$ cat src/rtl/four_bit_adder.sv
// Registered 4-bit ripple-carry adder with carry-out and signed overflow.
// One-cycle latency, one result per valid cycle, outputs held between results.
module four_bit_adder (
    input  logic       clk,
    input  logic       rst_n,
    input  logic       in_valid,
    input  logic [3:0] A,
    input  logic [3:0] B,
    input  logic       Cin,
    output logic [3:0] S,
    output logic       Cout,
    output logic       OVF,
    output logic       out_valid
);

    logic [4:0] carry;
    logic [3:0] sum_bits;
    logic       ovf_next;

    logic [3:0] s_reg;
    logic       cout_reg;
    logic       ovf_reg;
    logic       out_valid_reg;

    assign carry[0] = Cin;

    generate
        for (genvar gi = 0; gi < 4; gi++) begin : g_full_adder
            assign sum_bits[gi]  = A[gi] ^ B[gi] ^ carry[gi];
            assign carry[gi + 1] = (A[gi] & B[gi]) | (carry[gi] & (A[gi] ^ B[gi]));
        end
    endgenerate

    // Overflow: operands share a sign but the result sign differs from it.
    assign ovf_next = (A[3] == B[3]) && (sum_bits[3] != A[3]);

    always_ff @(posedge clk or negedge rst_n) begin
        if (!rst_n) begin
            s_reg         <= 4'd0;
            cout_reg      <= 1'b0;
            ovf_reg       <= 1'b0;
            out_valid_reg <= 1'b0;
        end else begin
            out_valid_reg <= in_valid;
            if (in_valid) begin
                s_reg    <= sum_bits;
                cout_reg <= carry[4];
                ovf_reg  <= ovf_next;
            end
        end
    end

    assign S         = s_reg;
    assign Cout      = cout_reg;
    assign OVF       = ovf_reg;
    assign out_valid = out_valid_reg;

endmodule

$ cat config.mk
export PLATFORM = ihp-sg13g2
export DESIGN_NAME = four_bit_adder
export DESIGN_NICKNAME = d
export VERILOG_FILES = /design/src/rtl/four_bit_adder.sv
export SDC_FILE = /design/constraint.sdc
export NUM_CORES = 1
export LEC_CHECK = 0
export BUFFER_PORTS_ARGS = -buffer_cell sg13g2_buf_2
export CORE_AREA = 35 35 98 101
export CTS_CLUSTER_SIZE = 5
export DETAILED_ROUTE_END_ITERATION = 12
export DIE_AREA = 0 0 133 136
export MAX_ROUTING_LAYER = Metal4
export SETUP_SLACK_MARGIN = 0.02
export SYNTH_ARGS = -nofsm -noshare
export SYNTH_HDL_FRONTEND = slang
export SYNTH_SLANG_ARGS = --single-unit
export TNS_END_PERCENT = 50
$ cat constraint.sdc
create_clock -name clk -period 2.1 [get_ports clk]
set_input_delay 0.105 -clock clk [delete_from_list [all_inputs] [get_ports clk]]
set_output_delay 0.105 -clock clk [all_outputs]
set_load 0.02 [all_outputs]
==> flow_summary_export.csv, run 1 <==
group,metric,value,unit
outcome,status,"finished, final reports clean",
drt,ant_nets,0,
floorplanning,dieArea,18100,sq um
pwr,power_frac_clock,16.4,%
grt,antenna_found_initial,0,
worst_hold_path,hold_class,"in2reg",
floorplanning,placementRows,16,
worst_setup_path,cp_common_cell,"nor4_1",
pwr,powerDensity,331,nW/um^2
synth,yosysUniqueCellTypes,20,
place,portBuffers,18,
sta,slew_headroom,90.0,%
worst_setup_path,path_delay_family,"compound AO/OA/AOI/OAI gates",
floorplanning,initial_utilization,22.8,%
sta,rsz0062_at_grt,"false",
drt,via_per_inst,5.95,
grt,grt_pass1_wl,3070,um
clock_tree,post_cts_resized,0,
final_layout,fin_nets,92,
final_layout,fillers,272,
sta,period_needed,847,ps
synth,yosys_register_bits,7,
worst_setup_path,rr_worst_depth,2,
final_layout,largest_reg_flops,4,
worst_setup_path,cp_max_fo,6,
worst_setup_path,end_kind,"register",
clock_tree,root_buffer,"buf_2",
grt,grt_pass1_vias,499,
clock_tree,cts_tree,"done",
drt,wire_per_inst,26.7,um
floorplanning,num_io_pins,19,
sta,fmax,1.18,GHz
worst_setup_path,critPathBufInv,1,
synth,synth_fp_nets,69,
worst_setup_path,crit_start,"B[0]",
sta,setup_tns,0,ps
pwr,combinationalPowerShare,23.7,%
worst_setup_path,cp_num_cells,5,
pwr,swShare,23.3,%
synth,yosys_warnings,1,
worst_setup_path,path_class,"in2reg",
place,place_hpwl,1860,um
floorplanning,core,3800,sq um
sta,final_max_slew_viol_count,0,
sta,drv_fanout,0,
floorplanning,tap_cells,0,
clock_tree,clk_latency,140,ps
worst_setup_path,critPathLaunchType,"primary input",
sta,final.setup_skew,0,ps
clock_tree,clock_path_buffers,2,
sta,setup_viol,0,
pwr,irDropWorstVdd,0.757,mV
pwr,power,0.351,mW
clock_tree,h-tree-depth,1,
worst_setup_path,max_stage_delay,230,ps
drt,wl,2110,um
grt,overflow,0,
place,place.gp.congestion,0.622,
sta,worstMarginPinSlew,252,ps
floorplanning,die_w,133,um
drt,drt_iter0_drc,10,
final_layout,diodes,0,
pwr,p_int,0.269,mW
floorplanning,die_h,136,um
run,drv_cap,0,
grt,grt.total_usage,2.19,%
worst_hold_path,hp-start,"in_valid",
drt,vias,470,
synth,ys_seq_area_share,39.6,%
clock_tree,postCtsHoldBufs,0,
pwr,share_seq_of_total_power,59.9,%
pwr,p_switching,0.0819,mW
worst_setup_path,required,2120,ps
drt,drtPass1Iterations,2,
worst_hold_path,hold_path_depth,1,
clock_tree,cts.sinks,7,
grt,grt_max_degree,9,
clock_tree,postCtsSetupRepairBufs,0,
sta,finalCritPeriodShare,40.3,%
clock_tree,clkTransAtPathRegs,40,ps
worst_setup_path,worst_ep_arrival_time,870,ps
synth,syn_area,865,sq um
sta,hold_viol_final,0,
final_layout,syn2layout_area_growth,22.4,%
drt,drcViolationCount,0,
pwr,power.leakage,174,nW
synth,netlist_instances,57,
final_layout,finalCoreUtilization,27.9,%
synth,syn_avg_cell_area,15.2,sq um
clock_tree,cts_buffers,3,
final_layout,drive_above_1_share,30.4,%
worst_setup_path,cp_cell_sequence,"buf_2, o21ai_1, a21oi_2, nor4_1, nor4_1",
worst_setup_path,crit_slowest_cell,"o21ai_1",
worst_setup_path,reg2reg_from,"Cout",
## power groups by stage
stage	sequential [mW]	clock, mW	combinational [mW]
2_1_floorplan	0.223	0	0.0341
3_3_place_gp	0.212	0	0.0825
3_5_place_dp	0.212	0	0.0852
4_1_cts	0.211	0.0590	0.0848
5_1_grt	0.212	0.0626	0.0916
6_report	0.210	0.0574	0.0832
## placed cells by master, fill, tap and decap left out
| cell type | n |
|---|---|
| buf_2 | 21 |
| dfrbpq_1 | 7 |
| o21ai_1 | 7 |
| nand2_1 | 6 |
| nand3_1 | 6 |
| xnor2_1 | 4 |
| inv_1 | 3 |
| nor2_1 | 3 |
| a22oi_1 | 3 |
| nor4_1 | 3 |
| mux2_1 | 2 |
| xor2_1 | 2 |
| a21oi_2 | 2 |
| or4_1 | 2 |
| nand2b_1 | 2 |
| nand3b_1 | 1 |
| a21oi_1 | 1 |
| a21o_1 | 1 |
| nand2_2 | 1 |
| nor3_1 | 1 |
| buf_1 | 1 |
## logic make-up after synthesis
| family | share of synthesized area (%) |
|---|---|
| AO/OA/AOI/OAI | 17.0 |
| multiplexers | 4.19 |
| AND/OR/NAND/NOR | 26.8 |
| flip-flops | 39.6 |
| XOR/XNOR | 10.1 |
| buffers and inverters | 2.31 |
## cells in the mapped netlist
| library cell | n | area (sq um) |
|---|---|---|
| xnor2_1 | 4 | 58.1 |
| inv_1 | 2 | 10.9 |
| nor3_1 | 1 | 9.07 |
| mux2_1 | 2 | 36.3 |
| a22oi_1 | 3 | 32.5 |
| nand3_1 | 6 | 54.4 |
| nand2b_1 | 2 | 18.1 |
| nand2_2 | 1 | 10.9 |
| nand3b_1 | 1 | 12.7 |
| dfrbpq_1 | 7 | 343 |
| a21oi_1 | 1 | 9.07 |
| nor4_1 | 3 | 32.7 |
| a21oi_2 | 2 | 29.0 |
| xor2_1 | 2 | 29.0 |
| or4_1 | 2 | 29.0 |
| o21ai_1 | 7 | 63.5 |
| nand2_1 | 6 | 43.5 |
| nor2_1 | 3 | 21.8 |
| buf_2 | 1 | 9.07 |
| a21o_1 | 1 | 12.7 |
## path summary, 6_finish.rpt
kind / to / slack [ps]
worst max-delay path: Cout / 1250
worst min-delay path: out_valid / 60
min in group asynchronous: S[2] / 200
max in group asynchronous: Cout / 1880
worst min register to register: S[0] / 320
worst max register to register: Cout / 1590
## metrics by stage
| step | hold slack [ps] | cell area [sq um] | cells | setup WS [ps] |
|---|---|---|---|---|
| detailed placement | 212 | 1030 | 75 | 1130 |
| finish | 59.7 | 1060 | 79 | 1250 |
| global placement | 209 | 1030 | 75 | 1160 |
| CTS | 56.9 | 1060 | 79 | 1280 |
| global route | 57.8 | 1060 | 79 | 1210 |
| floorplan | 137 | 865 | 57 | 1300 |
## layer usage
layer | vias up | part of all wire, % | GRT usage [%] | wire length [um]
Metal1 | 256 | - | - | -
Metal2 | 210 | 52 | 3.60 | 1100
Metal3 | 4 | 47 | 2.79 | 994
Metal4 | 0 | 0.57 | 0 | 12
Metal5 | - | 0 | - | 0
## final cells by class
cell class                      count  area (sq um)  area share, %
Timing Repair Buffer               19           171           16.1
Sequential cell                     7           343           32.4
Multi-Input combinational cell     47           503           47.4
Clock inverter                      1          5.44          0.514
Inverter                            2          10.9           1.03
Clock buffer                        3          27.2           2.57
No activity file was read; power rests on OpenSTA's default activity.
==> run 2, diff against run 1 <==
==> constraint.sdc (replaced) <==
create_clock -name clk -period 0.8 [get_ports clk]
set_input_delay 0.04 -clock clk [delete_from_list [all_inputs] [get_ports clk]]
set_output_delay 0.04 -clock clk [all_outputs]
set_load 0.02 [all_outputs]
==> run 2 against run 1 <==
Net effect: non-clock buffer count up 7; highest routed layer unchanged; count of clock-buffer cells in the layout unchanged; sequential cell count unchanged; cell area up 5.1%.
==> flow_summary_export.csv, run 2 (synthesized netlist as in run 1, its figures left out) <==
group,metric,value,unit
outcome,status,"finished, final reports clean",
floorplanning,dieArea,18100,sq um
sta,fmax,1.43,GHz
final_layout,final_common_cell,"buf_2",
drt,wl,2170,um
sta,period_needed,699,ps
pwr,swShare,23.5,%
clock_tree,postCtsHoldBufs,0,
drt,drcViolationCount,0,
clock_tree,clkTransAtPathRegs,40,ps
clock_tree,cts_tree,"done",
place,portBuffers,18,
clock_tree,clk_latency,150,ps
worst_setup_path,max_stage_delay,210,ps
floorplanning,die_w,133,um
final_layout,fin_nets,99,
worst_hold_path,hold_class,"in2reg",
final_layout,syn2layout_area_growth,28.7,%
worst_setup_path,path_class,"in2reg",
drt,drtPass1Iterations,3,
place,place_hpwl,1910,um
pwr,powerDensity,836,nW/um^2
worst_setup_path,critPathLaunchType,"primary input",
sta,hold_viol_final,0,
sta,worstMarginPinSlew,196,ps
floorplanning,num_io_pins,19,
clock_tree,post_cts_resized,0,
place,place.gp.congestion,0.621,
sta,rsz0062_at_grt,"false",
sta,final.setup_skew,0,ps
pwr,share_seq_of_total_power,59.2,%
worst_setup_path,end_kind,"register",
sta,finalCritPeriodShare,87.3,%
worst_setup_path,worst_ep_arrival_time,730,ps
grt,overflow,0,
clock_tree,root_buffer,"buf_2",
clock_tree,cts_buffers,3,
worst_setup_path,required,830,ps
pwr,power.leakage,171,nW
pwr,power_frac_clock,16.8,%
clock_tree,cts.sinks,7,
final_layout,largest_reg_flops,4,
clock_tree,postCtsSetupRepairBufs,0,
sta,slew_headroom,92.2,%
grt,antenna_found_initial,0,
sta,setup_viol,0,
grt,grt_max_degree,8,
final_layout,diodes,0,
grt,grt.total_usage,2.32,%
sta,final_max_slew_viol_count,0,
final_layout,layout_common_cells,"buf_2 (23), dfrbpq_1 (7), o21ai_1 (7)",
final_layout,drive_above_1_share,30.2,%
grt,grt_pass1_vias,497,
drt,drt_iter0_drc,26,
floorplanning,tap_cells,0,
worst_setup_path,crit_slowest_cell,"nor4_1",
drt,vias,475,
worst_setup_path,cp_cell_sequence,"buf_2, o21ai_1, buf_2, a21oi_2, nor4_1, nor4_1",
final_layout,stdcell_area,1110,sq um
pwr,irDropWorstVdd,1.38,mV
floorplanning,placementRows,16,
run,drv_cap,0,
floorplanning,die_h,136,um
pwr,power,0.931,mW
clock_tree,h-tree-depth,1,
grt,grt_pass1_wl,3280,um
pwr,p_int,0.712,mW
drt,via_per_inst,5.52,
sta,drv_fanout,0,
clock_tree,clock_path_buffers,2,
place,post_dp_cell_area,1080,sq um
drt,wire_per_inst,25.2,um
pwr,p_switching,0.219,mW
drt,ant_nets,0,
floorplanning,core,3800,sq um
floorplanning,initial_utilization,22.8,%
pwr,combinationalPowerShare,24.0,%
worst_setup_path,cp_max_fo,6,
[run 2: cell types whose count changed in the layout (fill, tap and decap cells not counted)]
| cell | before | now |
|---|---|---|
| buf_1 | 1 | 6 |
| buf_2 | 21 | 23 |
[run 2: worst paths after layout]
path	start	endpoint	slack, ps	depth (start not counted)
max	Cin	Cout	100	6
min	in_valid	out_valid	20	1
max reg2reg	Cout	Cout	300	2
min reg2reg	S[0]	S[0]	320	1
max in group asynchronous	rst_n	OVF	650	1
min in group asynchronous	rst_n	S[1]	130	1
[run 2: final cells by class]
type	instances	area (sq um)
sequential	7	343
inverter	2	10.9
fill	272	2690
clock buffer	3	27.2
timing repair buffer	26	225
multi-input combinational	47	503
clock inverter	1	5.44
[run 2: worst max-delay path, delay by kind of cell]
| family | cells | cell delay, ps |
|---|---|---|
| AOI/OAI and AO/OA | 2 | 200 |
| buffers and inverters | 2 | 190 |
| and+or+nand+nor | 2 | 300 |
[run 2: per-stage QoR]
| step | utilization [%] | setup TNS, ps | setup WS [ps] | hold WS [ps] | cells |
|---|---|---|---|---|---|
| after floorplan | - | 0 | 68.8 | 72.2 | 57 |
| after global placement | 28.4 | 0 | 19.1 | 173 | 82 |
| after detailed placement | 28.4 | -79.7 | -51.4 | 180 | 82 |
| after CTS | 29.3 | 0 | 115 | 21.3 | 86 |
| after global routing | 29.3 | 0 | 77.4 | 18.0 | 86 |
| final | 29.3 | 0 | 101 | 20.5 | 86 |
[run 2: metal layers]
layer	routed length [um]	vias up	part of all wire (%)	track usage, %
Metal1	-	270	-	-
Metal2	1200	203	55	4.16
Metal3	964	2	45	2.70
Metal4	2	0	0.092	0
Metal5	0	-	0	-
[run 2: power groups by stage]
stage	clock (mW)	combinational (mW)	sequential, mW
after floorplan	0	0.0894	0.586
after global placement	0	0.225	0.557
after detailed placement	0	0.231	0.556
after CTS	0.159	0.230	0.552
after global routing	0.175	0.249	0.556
final	0.156	0.224	0.551
